===== config.mk =====
export PLATFORM = asap7
export DESIGN_NAME = wb_stage_flat
export DESIGN_NICKNAME = d
export VERILOG_FILES = /design/src/rtl/wb_pkg.sv /design/src/rtl/wb_stage_if.sv /design/src/rtl/wb_stage_load_align.sv /design/src/rtl/wb_stage.sv /design/src/flat_wrapper.sv
export SDC_FILE = /design/constraint.sdc
export NUM_CORES = 1
export LEC_CHECK = 0
export BUFFER_PORTS_ARGS = -buffer_cell BUFx2_ASAP7_75t_R
export CORE_AREA = 2 2 14.5 14.7
export CORNER = BC
export DETAILED_ROUTE_END_ITERATION = 6
export DIE_AREA = 0 0 16.5 16.7
export PLACE_DENSITY = 0.8
export SLEW_MARGIN = 15
export SYNTH_ARGS = -nofsm -noshare
export SYNTH_HDL_FRONTEND = slang
export SYNTH_HIERARCHICAL = 1
export SYNTH_MINIMUM_KEEP_SIZE = 0
export SYNTH_SLANG_ARGS = --single-unit

===== constraint.sdc =====
# times in ps, capacitances in fF
create_clock -name clk -period 279 [get_ports clk]
set_clock_uncertainty 20 [all_clocks]
set_input_delay 55.8 -clock clk [delete_from_list [all_inputs] [get_ports clk]]
set_output_delay 55.8 -clock clk [all_outputs]
set_load 1 [all_outputs]

===== src/rtl/wb_pkg.sv =====
// Shared encodings and defaults for the MEM/WB write-back stage.
package wb_pkg;

   localparam int NB_DATA_DEF = 32;
   localparam int NB_ADDR_DEF = 5;

   // Write-back source select; 2'b11 is reserved and behaves as ALU.
   typedef enum logic [1:0] {
      WB_SEL_ALU  = 2'b00,
      WB_SEL_LOAD = 2'b01,
      WB_SEL_LINK = 2'b10,
      WB_SEL_RSVD = 2'b11
   } wb_sel_e;

   // Load width/sign encodings; unlisted codes behave as LW.
   typedef enum logic [2:0] {
      LD_LB  = 3'b000,
      LD_LBU = 3'b001,
      LD_LH  = 3'b010,
      LD_LHU = 3'b011,
      LD_LW  = 3'b100
   } ld_type_e;

   // True for the two halfword load codes.
   function automatic logic ld_is_half(input logic [2:0] ld);
      return (ld == LD_LH) || (ld == LD_LHU);
   endfunction

   // True for the two byte load codes.
   function automatic logic ld_is_byte(input logic [2:0] ld);
      return (ld == LD_LB) || (ld == LD_LBU);
   endfunction

endpackage


===== src/rtl/wb_stage_if.sv =====
// Bus bundle between the memory stage (master) and the write-back stage (slave).
interface wb_stage_if
   import wb_pkg::*;
#(
   parameter int NB_DATA  = NB_DATA_DEF,
   parameter int NB_ADDR  = NB_ADDR_DEF,
   parameter int NB_COUNT = 32
);
   logic                i_valid;
   logic                i_stall;
   logic                i_flush;
   logic                i_reg_write;
   logic [1:0]          i_wb_sel;
   logic [2:0]          i_load_type;
   logic [NB_ADDR-1:0]  i_addres_rd;
   logic [NB_DATA-1:0]  i_alu_result;
   logic [NB_DATA-1:0]  i_mem_data;
   logic [NB_DATA-1:0]  i_link;
   logic                i_cnt_clr;
   logic                o_wenable;
   logic [NB_ADDR-1:0]  o_addres_rd;
   logic [NB_DATA-1:0]  o_data_rd;
   logic                o_valid;
   logic                o_misaligned;
   logic [NB_COUNT-1:0] o_retired;

   modport master (
      output i_valid, i_stall, i_flush, i_reg_write, i_wb_sel, i_load_type,
             i_addres_rd, i_alu_result, i_mem_data, i_link, i_cnt_clr,
      input  o_wenable, o_addres_rd, o_data_rd, o_valid, o_misaligned, o_retired
   );

   modport slave (
      input  i_valid, i_stall, i_flush, i_reg_write, i_wb_sel, i_load_type,
             i_addres_rd, i_alu_result, i_mem_data, i_link, i_cnt_clr,
      output o_wenable, o_addres_rd, o_data_rd, o_valid, o_misaligned, o_retired
   );
endinterface


===== src/rtl/wb_stage_load_align.sv =====
// Little-endian byte/halfword extraction with sign or zero extension.
// Only meaningful for a 32-bit word; misaligned accesses still return the
// extraction for the offset truncated to the access size.
module load_align
   import wb_pkg::*;
#(
   parameter int NB_DATA = NB_DATA_DEF
) (
   input  logic [2:0]         load_type_i,
   input  logic [1:0]         offset_i,
   input  logic [NB_DATA-1:0] word_i,
   output logic [NB_DATA-1:0] data_o,
   output logic               misaligned_o
);

   logic [7:0]  byte_s;
   logic [15:0] half_s;

   // Pick the addressed byte and halfword out of the aligned word.
   always_comb begin
      byte_s = word_i[{offset_i, 3'b000} +: 8];
      if (offset_i[1]) begin
         half_s = word_i[31:16];
      end else begin
         half_s = word_i[15:0];
      end
   end

   // Extend the selected field and flag accesses that straddle their size.
   always_comb begin
      data_o       = word_i;
      misaligned_o = 1'b0;
      case (load_type_i)
         LD_LB:   data_o = {{(NB_DATA-8){byte_s[7]}}, byte_s};
         LD_LBU:  data_o = {{(NB_DATA-8){1'b0}}, byte_s};
         LD_LH:   data_o = {{(NB_DATA-16){half_s[15]}}, half_s};
         LD_LHU:  data_o = {{(NB_DATA-16){1'b0}}, half_s};
         default: data_o = word_i;
      endcase
      if (ld_is_half(load_type_i)) begin
         misaligned_o = offset_i[0];
      end else if (ld_is_byte(load_type_i)) begin
         misaligned_o = 1'b0;
      end else begin
         misaligned_o = (offset_i != 2'b00);
      end
   end

endmodule


===== src/rtl/wb_stage.sv =====
// MEM/WB pipeline register and write-back mux driving the register-file
// write port, with misaligned-load flagging and a retired-instruction count.
module wb_stage
   import wb_pkg::*;
#(
   parameter int NB_DATA  = NB_DATA_DEF,
   parameter int NB_ADDR  = NB_ADDR_DEF,
   parameter int NB_COUNT = 32
) (
   input  logic       clk,
   input  logic       rst,
   wb_stage_if.slave  bus
);

   logic [NB_DATA-1:0]  ld_data_s;
   logic                ld_mis_s;
   logic [NB_DATA-1:0]  wr_data_s;
   logic                mis_s;
   logic                wen_s;

   logic                valid_d,  valid_q;
   logic                wen_d,    wen_q;
   logic                mis_d,    mis_q;
   logic [NB_ADDR-1:0]  rd_d,     rd_q;
   logic [NB_DATA-1:0]  data_d,   data_q;
   logic [NB_COUNT-1:0] cnt_d,    cnt_q;

   load_align #(.NB_DATA(NB_DATA)) u_load_align (
      .load_type_i  (bus.i_load_type),
      .offset_i     (bus.i_alu_result[1:0]),
      .word_i       (bus.i_mem_data),
      .data_o       (ld_data_s),
      .misaligned_o (ld_mis_s)
   );

   // Select the write-back source and qualify the register-file write.
   always_comb begin
      case (bus.i_wb_sel)
         WB_SEL_LOAD: wr_data_s = ld_data_s;
         WB_SEL_LINK: wr_data_s = bus.i_link;
         default:     wr_data_s = bus.i_alu_result;
      endcase
      mis_s = bus.i_valid & (bus.i_wb_sel == WB_SEL_LOAD) & ld_mis_s;
      wen_s = bus.i_valid & bus.i_reg_write
            & (bus.i_addres_rd != {NB_ADDR{1'b0}}) & ~mis_s;
   end

   // Next-state: flush beats stall beats capture; clear beats increment.
   always_comb begin
      valid_d = valid_q;
      wen_d   = wen_q;
      mis_d   = 1'b0;
      rd_d    = rd_q;
      data_d  = data_q;
      cnt_d   = cnt_q;
      if (bus.i_flush) begin
         valid_d = 1'b0;
         wen_d   = 1'b0;
         rd_d    = {NB_ADDR{1'b0}};
         data_d  = {NB_DATA{1'b0}};
      end else if (bus.i_stall) begin
         // Held write is idempotent; the misaligned pulse must not repeat.
         mis_d = 1'b0;
      end else begin
         valid_d = bus.i_valid;
         wen_d   = wen_s;
         mis_d   = mis_s;
         rd_d    = bus.i_addres_rd;
         data_d  = wr_data_s;
         if (bus.i_valid) begin
            cnt_d = cnt_q + NB_COUNT'(1);
         end else begin
            cnt_d = cnt_q;
         end
      end
      if (bus.i_cnt_clr) begin
         cnt_d = {NB_COUNT{1'b0}};
      end else begin
         cnt_d = cnt_d;
      end
   end

   // Stage registers; reset discards any in-flight result immediately.
   always_ff @(posedge clk or posedge rst) begin
      if (rst) begin
         valid_q <= 1'b0;
         wen_q   <= 1'b0;
         mis_q   <= 1'b0;
         rd_q    <= {NB_ADDR{1'b0}};
         data_q  <= {NB_DATA{1'b0}};
         cnt_q   <= {NB_COUNT{1'b0}};
      end else begin
         valid_q <= valid_d;
         wen_q   <= wen_d;
         mis_q   <= mis_d;
         rd_q    <= rd_d;
         data_q  <= data_d;
         cnt_q   <= cnt_d;
      end
   end

   assign bus.o_valid      = valid_q;
   assign bus.o_wenable    = wen_q;
   assign bus.o_misaligned = mis_q;
   assign bus.o_addres_rd  = rd_q;
   assign bus.o_data_rd    = data_q;
   assign bus.o_retired    = cnt_q;

endmodule

===== src/flat_wrapper.sv =====
// flat-port wrapper written by rule: the top's interface ports become plain ports
module wb_stage_flat import wb_pkg::*;
#(
   parameter int NB_DATA  = NB_DATA_DEF,
   parameter int NB_ADDR  = NB_ADDR_DEF,
   parameter int NB_COUNT = 32
)
  (clk, rst, bus_i_valid, bus_i_stall, bus_i_flush, bus_i_reg_write, bus_i_wb_sel, bus_i_load_type, bus_i_addres_rd, bus_i_alu_result, bus_i_mem_data, bus_i_link, bus_i_cnt_clr, bus_o_wenable, bus_o_addres_rd, bus_o_data_rd, bus_o_valid, bus_o_misaligned, bus_o_retired);
  wb_stage_if #(.NB_DATA(NB_DATA), .NB_ADDR(NB_ADDR), .NB_COUNT(NB_COUNT)) bus_i ();
  input  logic clk;
  input  logic rst;
  input wire logic [$bits(bus_i.i_valid)-1:0] bus_i_valid;
  input wire logic [$bits(bus_i.i_stall)-1:0] bus_i_stall;
  input wire logic [$bits(bus_i.i_flush)-1:0] bus_i_flush;
  input wire logic [$bits(bus_i.i_reg_write)-1:0] bus_i_reg_write;
  input wire logic [$bits(bus_i.i_wb_sel)-1:0] bus_i_wb_sel;
  input wire logic [$bits(bus_i.i_load_type)-1:0] bus_i_load_type;
  input wire logic [$bits(bus_i.i_addres_rd)-1:0] bus_i_addres_rd;
  input wire logic [$bits(bus_i.i_alu_result)-1:0] bus_i_alu_result;
  input wire logic [$bits(bus_i.i_mem_data)-1:0] bus_i_mem_data;
  input wire logic [$bits(bus_i.i_link)-1:0] bus_i_link;
  input wire logic [$bits(bus_i.i_cnt_clr)-1:0] bus_i_cnt_clr;
  output wire logic [$bits(bus_i.o_wenable)-1:0] bus_o_wenable;
  output wire logic [$bits(bus_i.o_addres_rd)-1:0] bus_o_addres_rd;
  output wire logic [$bits(bus_i.o_data_rd)-1:0] bus_o_data_rd;
  output wire logic [$bits(bus_i.o_valid)-1:0] bus_o_valid;
  output wire logic [$bits(bus_i.o_misaligned)-1:0] bus_o_misaligned;
  output wire logic [$bits(bus_i.o_retired)-1:0] bus_o_retired;
  assign bus_i.i_valid = bus_i_valid;
  assign bus_i.i_stall = bus_i_stall;
  assign bus_i.i_flush = bus_i_flush;
  assign bus_i.i_reg_write = bus_i_reg_write;
  assign bus_i.i_wb_sel = bus_i_wb_sel;
  assign bus_i.i_load_type = bus_i_load_type;
  assign bus_i.i_addres_rd = bus_i_addres_rd;
  assign bus_i.i_alu_result = bus_i_alu_result;
  assign bus_i.i_mem_data = bus_i_mem_data;
  assign bus_i.i_link = bus_i_link;
  assign bus_i.i_cnt_clr = bus_i_cnt_clr;
  assign bus_o_wenable = bus_i.o_wenable;
  assign bus_o_addres_rd = bus_i.o_addres_rd;
  assign bus_o_data_rd = bus_i.o_data_rd;
  assign bus_o_valid = bus_i.o_valid;
  assign bus_o_misaligned = bus_i.o_misaligned;
  assign bus_o_retired = bus_i.o_retired;
  wb_stage #(.NB_DATA(NB_DATA), .NB_ADDR(NB_ADDR), .NB_COUNT(NB_COUNT)) u_core (.clk(clk), .rst(rst), .bus(bus_i));
endmodule

==> results of run 1 <==
## how the worst max path moves through the flow
stage                          endpoint                     from
3_3_place_gp   u_core/bus.o_data_rd[18]      bus_i_alu_result[1]
3_5_place_dp   u_core/bus.o_data_rd[18]      bus_i_alu_result[1]
6_report       u_core/bus.o_retired[16]  u_core/bus.o_retired[1]
2_1_floorplan  u_core/bus.o_data_rd[16]       bus_i_load_type[2]
4_1_cts        u_core/bus.o_retired[16]  u_core/bus.o_retired[1]
5_1_grt        u_core/bus.o_retired[16]  u_core/bus.o_retired[1]
## layout make-up
| cell class | count | area [µm²] | area share |
|---|---|---|---|
| Multi-Input combinational cell | 427 | 44.4 | 0.435 |
| Clock inverter | 5 | 0.437 | 0.00429 |
| Sequential cell | 72 | 27.3 | 0.267 |
| Inverter | 147 | 6.44 | 0.0631 |
| Tie cell | 72 | 3.15 | 0.0309 |
| Timing Repair Buffer | 212 | 16.3 | 0.160 |
| Clock buffer | 11 | 1.39 | 0.0136 |
| Tap cell | 92 | 2.68 | 0.0263 |
## repair_timing
action	CTS	global route
hold buffers	1	0
setup endpoints to repair	0	0
hold endpoints to repair	3	0
setup buffers	0	0
## layout by cell type (no fill, tap or decap), drive strengths merged
cell / n
OR3: 46
AO32: 2
DFFASRHQN: 72
OR4: 17
AO22: 2
OA21: 33
OR5: 10
AO222: 14
NOR2: 35
OAI21: 13
INV: 152
AND3: 15
OA211: 69
AOI21: 2
AO21: 24
AND2: 36
NAND2: 70
NAND3: 1
XNOR2: 14
OR2: 7
AO221: 17
TIEHI: 72
BUF: 223
## critical path, stage by stage, from the launching register on
cell,delay (ps)
DFFASRHQNx1,54
OR3x1,33
OR4x1,45
OR4x1,45
XNOR2x2,26
AND2x2,14
## flip-flops by register name, summed over array words and instances, names as in the netlist
name / cells
u_core/bus.o_data_rd: 32
u_core/bus.o_addres_rd: 5
u_core/bus.o_wenable: 1
u_core/bus.o_misaligned: 1
u_core/bus.o_retired: 32
u_core/bus.o_valid: 1
## metrics by stage
step | hold WS (ps) | cells | setup WS, ps
detailed placement | 30.8 | 1021 | 2.00
finish | 4.34 | 1038 | 26.5
CTS | 4.46 | 1038 | 26.7
floorplan | 29.5 | 765 | 8.72
global placement | 31.0 | 1021 | 3.18
global route | 0.461 | 1038 | 22.1
## power by group through the flow
| stage | combinational [mW] | sequential [mW] | clock [mW] |
|---|---|---|---|
| detailed placement | 0.288 | 0.267 | 0 |
| global placement | 0.287 | 0.267 | 0 |
| finish | 0.289 | 0.260 | 0.291 |
| CTS | 0.289 | 0.260 | 0.292 |
| floorplan | 0.209 | 0.265 | 0 |
| global route | 0.302 | 0.261 | 0.304 |
## cells in the mapped netlist
cell type | number | area share
DFFASRHQNx1 | 72 | 0.33
NAND3x1 | 1 | 0.0020
XNOR2x2 | 10 | 0.020
AO32x1 | 1 | 0.0014
OR4x1 | 17 | 0.021
NAND2x1 | 70 | 0.075
OA21x2 | 33 | 0.041
OR3x1 | 46 | 0.049
OAI21x1 | 13 | 0.019
AO222x2 | 14 | 0.030
TIEHIx1 | 1 | 0.00053
BUFx2 | 41 | 0.037
AO21x1 | 24 | 0.026
BUFx6f | 3 | 0.0053
XNOR2x1 | 4 | 0.0086
INVx1 | 147 | 0.079
AO22x1 | 2 | 0.0032
OR2x2 | 7 | 0.0075
AO32x2 | 1 | 0.0016
OR5x1 | 10 | 0.014
AND2x2 | 36 | 0.038
NOR2x1 | 35 | 0.037
AND3x1 | 15 | 0.016
OA211x2 | 69 | 0.098
AO221x1 | 17 | 0.030
BUFx3 | 3 | 0.0032
AOI21x1 | 2 | 0.0029
## routing by layer
layer | routed length [µm] | GRT usage | vias up
M4 | 368 | 0.0592 | 120
M3 | 972 | 0.170 | 587
M2 | 713 | 0.196 | 3685
M1 | - | - | 2759
M6 | 0 | 0 | 0
M5 | 142 | 0.0395 | 0
M7 | 0 | 0 | -
## cell families after synthesis
family,Yosys count,synth area share
AO/OA/AOI/OAI,176,0.253
AND/OR/NAND/NOR,237,0.261
other,1,0.000535
buffers and inverters,194,0.124
flip-flops,72,0.334
XOR/XNOR,14,0.0282
==> impl_summary.md, run 1 <==
Synth
The share of the Yosys chip area taken by registers is 0.334. The total number of yosys warnings is 34. Dividing the synthesized area by the synthesized cell count gives 0.118 µm². The number of distinct standard cells referenced by the synthesized netlist is 27. Counting flops and latches in the post-synthesis netlist gives 72. After synthesis the cells add up to 81.8 µm². The gate count of the mapped netlist is 694.

Pwr
The combinational group share of total power is 0.344. Of the total power, the share spent switching nets is 0.361. Power spread over the standard cell area amounts to 8220 mW/mm². The net load switching power is 0.303 mW.

Internal power comes to 0.536 mW. Of the total power, registers draw 0.310. The total power is 0.839 mW. Summed over all cells, the static leakage comes to 52.7 nW. The worst-case IR drop observed on VDD is 2590 µV. The share of total power dissipated in the clock network is 0.346.

Critical path
The worst reg2reg path depth is 5. The critical register-to-register path startpoint is u_core/bus.o_retired[1]. For flop-to-flop paths, the worst setup slack is 27 ps. STA classifies the critical path startpoint as a register. The critical path is of the register to register type. STA classifies the critical path endpoint as a register. Of all nets on the critical path, the largest fanout is 8.

The worst endpoint required time is 293 ps. The endpoint of the lowest-slack register-to-register path is u_core/bus.o_retired[16]. At the worst endpoint, the arrival time is 266 ps.

Clock tree
The clock latency reported for the late side of the worst-skew pair is 48 ps. Post-CTS repair changed the size of 0 cells. The maximum level of the CTS H-tree is 3. The TritonCTS sink count is 72.

Counting along the longest clock path gives a buffer depth of 2. The number of buffers created by CTS is 9. The clock-pin slew of the registers on the worst-case setup and hold paths is 18 ps. The cell chosen for the clock root is BUFx4. TritonCTS built the clock tree.

Timing
For the pin with the worst max-slew slack, the measured transition is 134 ps. The worst slew margin relative to its limit is 0.582. The setup TNS is 0 ps. In the finished design, the share of the clock period the worst path needs comes to 0.905. Setup repair after global routing left no endpoint under its margin. Counting I/O delays and the setup requirement, the final critical path takes 252 ps. The highest achievable clock rate is 3960 MHz.

Setup violations remaining at the end of the flow were counted as 0. The number of max-slew violations in the final report is 0. The count of endpoints failing hold in the final timing report came to 0.

Placed design
Summed over all nets, the half-perimeter wirelength after detailed placement is 1780 µm. The congestion estimate from routability-driven global placement came to 0.572. Summing all placed instances gives a cell area of 100 µm².

The count of buffers inserted at the top-level ports is 184.

GRT
The via count of the first global-routing pass is 6246. Entering global routing, the biggest net connects 41 pins. Summed over all layers, the global routing overflow is 0. The first global-routing pass estimated 3310 µm of wire.

In the global route stage, overall resource usage came out at 0.0938.

Finish
The number of antenna diodes is 0. The layout has 925 filler cells. With fillers left out, the area of the finished cells amounts to 102 µm². Of the cells placed in the final design, the portion with a size suffix greater than 1 is 0.422. The signed area change from the synthesized netlist to the final layout is 24.8%.

The final layout contains 1054 nets. Once layout is complete, the utilization of the core stands at 0.662.

Detailed routing
The first detailed-routing pass ran for 4 iterations. The vias after detailed routing is 7151. The remaining antenna violation count is 0. The initial detailed-routing violation count is 254. The overall routed net length is 2200 µm. In the routed layout, each cell is associated on average with a via count of 6.89. For this run, design rule violations remaining after detail routing come to 0. Dividing the detail-routed wire length by the instance count gives 2.12 µm.

Outcome
The flow ran to the end, and the final reports show no timing, DRC or antenna violations.

Die
The placeable core area is 154 µm². For this configuration, the core starts out at a cell density of 0.530. The count of boundary I/O pins is 185.

The vertical extent of the die is 16.7 µm. In this run the horizontal extent of the chip is 16.5 µm. The initialized floorplan defines 46 standard-cell rows. The die outline area is 276 µm².

Run
The total of max-cap violations is 0.

Hold path
The worst hold path belongs to the class input port to async pin.
Note: power is estimated with default switching activity, not from simulation.
==> run 2, diff against run 1 <==
Settings changed: CORE_AREA 2 2 14.5 14.7 to 2 2 16.5 16.7, CTS_BUF_LIST set to BUFx16f_ASAP7_75t_R, CTS_CLUSTER_DIAMETER set to 10, DIE_AREA 0 0 16.5 16.7 to 0 0 18.5 18.7, PLACE_DENSITY 0.8 to 0.63.
==> run 2 against run 1 <==
- non-clock buffer count fell by 1
- count of clock-buffer cells in the layout shrank 2
- critical path depth stayed put
- total power grew 25%
- global-route usage down 1.6 points
- routed wire length up 3.6%
- register-to-register slack got worse by 3 ps
- worst hold slack improved by 3.9 ps
- utilization is 16 points lower
- via count is 0.70% lower
- sequential share of layout area shrank 0.52 points
- critical path type unchanged
- largest cell class unchanged
==> impl_summary.md, run 2 (synthesis results as in run 1) <==
Timing
The count of endpoints failing hold in the final timing report came to 0 (unchanged). Setup repair after global routing left no endpoint under its margin. The share of the cycle needed by the critical path after routing is 0.915 (+0.0101).

The highest achievable clock rate is 3920 MHz (-1.1%). The final worst slack was 23.7 ps (-2.81 ps). The shortest period the worst path allows came to 255 ps (+2.81 ps). The pin slew with the least headroom to its limit is 103 ps (-31.1 ps). The setup TNS is 0 ps (unchanged). The worst slew margin relative to its limit came to 0.680 (+0.0972).

The number of max-slew violations in the final report is 0 (unchanged). The count of final setup violators is 0 (unchanged).

Pwr
The net load switching power was 0.340 mW (+12%). The static leakage power came to 54.6 nW (+3.6%). The switching share of total power is 0.325 (-0.0363).

The combinational group share of total power is 0.276 (-0.068). The maximum resistive drop on vdd is 4770 µV (+84%). The clock power share is 0.474 (+0.128).

The power share of the sequential group is 0.250 (-0.060). The power density over the cells is 10100 mW/mm² (+23%). The total power is 1.05 mW (+25%). The cell internal power dissipation is 0.709 mW (+32%).

Die
The count of boundary I/O pins was 185 (unchanged). The placeable core area is 206 µm² (+34%). The die outline area is 346 µm² (+26%). The number of core rows is 53 (+15%). The effective utilization at floorplan is 0.397 (-0.134). The die outline width is 18.5 µm (+12%). The vertical extent of the die was 18.7 µm (+12%).

GRT
The via count of the first global-routing pass is 6297 (+0.82%). The global-route M4 utilization is 0.0464 (-0.0129). The total global routing track utilization was 0.0775 (-0.0163). The remaining global-route overflow is 0 (unchanged).

The maximum number of pins on one net before global-route repair is 41 (unchanged). The busiest layer in global routing is M2. The M3 track demand over resource is 0.143 (-0.0267). The M2 usage in global routing is 0.167 (-0.0286). The wire length of the first global-routing pass is 3440 µm (+3.9%).

Detailed routing
The detailed-router iteration count before antenna repair is 4 (unchanged). The post-route DRC violation count is 0 (unchanged). The length of routed M4 wiring is 292 µm (-21%). The wire length on M2 is 863 µm (+21%). The routed length on M3 is 1010 µm (+3.7%). The routed wire length per instance was 2.16 µm (+2.3%).

The vias after detailed routing is 7101 (-0.70%). The overall routed net length is 2280 µm (+3.6%). The remaining antenna violation count is 0 (unchanged). The initial detailed-routing violation count is 217 (-15%).

The mean number of vias per cell was 6.76 (-1.9%).

Critical path
The worst endpoint required time came to 281 ps (-12 ps). The maximum cell stage delay along the critical path is 50 ps (-4 ps). The kind of critical path is register to register. The worst endpoint data arrival time is 258 ps (-9 ps). The sort of element at the end of the critical path is a register. The slack of the worst reg-to-reg path is 24 ps (-3 ps).

The signal on the critical path passes through OR3x1, OR4x1, OR4x1, XNOR2x2, AND2x2. The endpoint of the lowest-slack register-to-register path is u_core/bus.o_retired[16]. The family with the most delay on the worst path is simple AND/OR/NAND/NOR gates. The type of origin of the critical path is a register. The number of buffers and inverters on the critical path came to 0 (unchanged). The worst reg2reg path depth is 5 (unchanged). Among the stages of the critical path, the cell type that occurs most often is OR4x1. The critical register-to-register path startpoint is u_core/bus.o_retired[0]. The master of the slowest instance on the critical path is DFFASRHQNx1. The top fanout value on the critical path is 11 (+3).

Clock tree
The hold buffer count at CTS came to 0 (-1). The number of buffers inserted by post-CTS setup repair is 0 (unchanged). The TritonCTS sink count is 72 (unchanged). The cell chosen for the clock root is BUFx16f. The clock latency reported for the late side of the worst-skew pair is 39 ps (-9 ps). The maximum level of the CTS H-tree came to 3 (unchanged).

The clock-pin slew of the registers on the worst-case setup and hold paths is 9 ps (-9 ps). The TritonCTS clock tree is built. The quantity of gates resized following cts is 0 (unchanged). The maximum root-to-sink buffer count is 2 (unchanged). The number of buffers created by CTS was 9 (unchanged).

Finish
The number of nets in the layout is 1053 (-0.095%). In the layout the commonest cells are BUFx2, INVx1, DFFASRHQNx1, TIEHIx1, NAND2x1. The filler cell count in the final layout is 1207 (+30%).

The most frequent standard cell in the layout excluding fill and tap cells is BUFx2. The layout cell share with drive strength beyond 1 is 0.421 (-0.000612). The number of antenna diodes came to 0 (unchanged). The cell area after layout is 104 µm² (+2.0%). The count of non-filler cells in the finished layout came to 1051 (+1.3%). The signed area change from the synthesized netlist to the final layout is 27.3%.

Placed design
The count of buffers inserted at the top-level ports was 184 (unchanged). The global placement routability congestion came to 0.577 (+0.91%). The worst setup timing slack at the placement stage is -4.89 ps (-6.88 ps). The post-placement cell area came to 101 µm² (+0.47%). The post-DP HPWL is 1830 µm (+2.6%). The number of cells after detailed placement is 1035 (+1.4%).

Run
The total of max-cap violations is 0 (unchanged).

Hold path
The worst hold path terminates at u_core/bus.o_retired[30]. Counting instances, the worst hold path has a depth of 2. In this run the most critical hold path is launched from bus_i_cnt_clr. The min-delay analysis places its worst path in the category input port to register.

Outcome
The flow ran to the end, and the final reports show no timing, DRC or antenna violations.
## run 2: changes by cell type in the layout (fill, tap and decap cells not counted), moves of 2 or more
cell     before  now
BUFx16f       0    9
BUFx4         9    0
INVx2         1    3
BUFx12        2    0
## run 2: power groups by stage
stage               clock (mW)  combinational, mW  sequential (mW)
floorplan                    0              0.209            0.265
global placement             0              0.290            0.267
detailed placement           0              0.291            0.267
CTS                      0.501              0.291            0.263
global route             0.514              0.304            0.263
finish                   0.497              0.289            0.263
## run 2: how the worst max path moves through the flow
| stage | from | endpoint | depth (start not counted) |
|---|---|---|---|
| floorplan | bus_i_load_type[2] | u_core/bus.o_data_rd[16] | 10 |
| CTS | u_core/bus.o_retired[0] | u_core/bus.o_retired[16] | 5 |
| detailed placement | bus_i_alu_result[1] | u_core/bus.o_data_rd[18] | 11 |
| global placement | bus_i_alu_result[1] | u_core/bus.o_data_rd[19] | 11 |
| global route | u_core/bus.o_retired[0] | u_core/bus.o_retired[16] | 5 |
| finish | u_core/bus.o_retired[0] | u_core/bus.o_retired[16] | 5 |
## run 2: per-layer routing
layer,up-vias,share of wire
M7,-,0
M6,0,0
M5,0,0.049
M4,107,0.13
M3,494,0.44
M2,3742,0.38
M1,2758,-
## run 2: layout make-up
cell class | count | area [µm²] | area share
well taps | 106 | 3.09 | 0.0297
repair buffers | 211 | 16.3 | 0.157
flip-flops and latches | 72 | 27.3 | 0.262
clock inverters | 7 | 0.569 | 0.00546
clock buffers | 9 | 2.89 | 0.0277
inverters | 147 | 6.44 | 0.0619
multi-input cells | 427 | 44.4 | 0.426
tie cells | 72 | 3.15 | 0.0303
## run 2: worst register-to-register path, stage by stage, from the launching register on
cell and delay [ps]:
DFFASRHQNx1 50, OR3x1 32, OR4x1 50, OR4x1 47, XNOR2x2 26, AND2x2 14
## run 2: through the flow
step / utilization / hold slack (ps)
CTS: 0.505 / 6.02
detailed placement: 0.488 / 31.4
global route: 0.505 / 6.72
floorplan: - / 29.5
global placement: 0.488 / 31.3
finish: 0.505 / 8.24
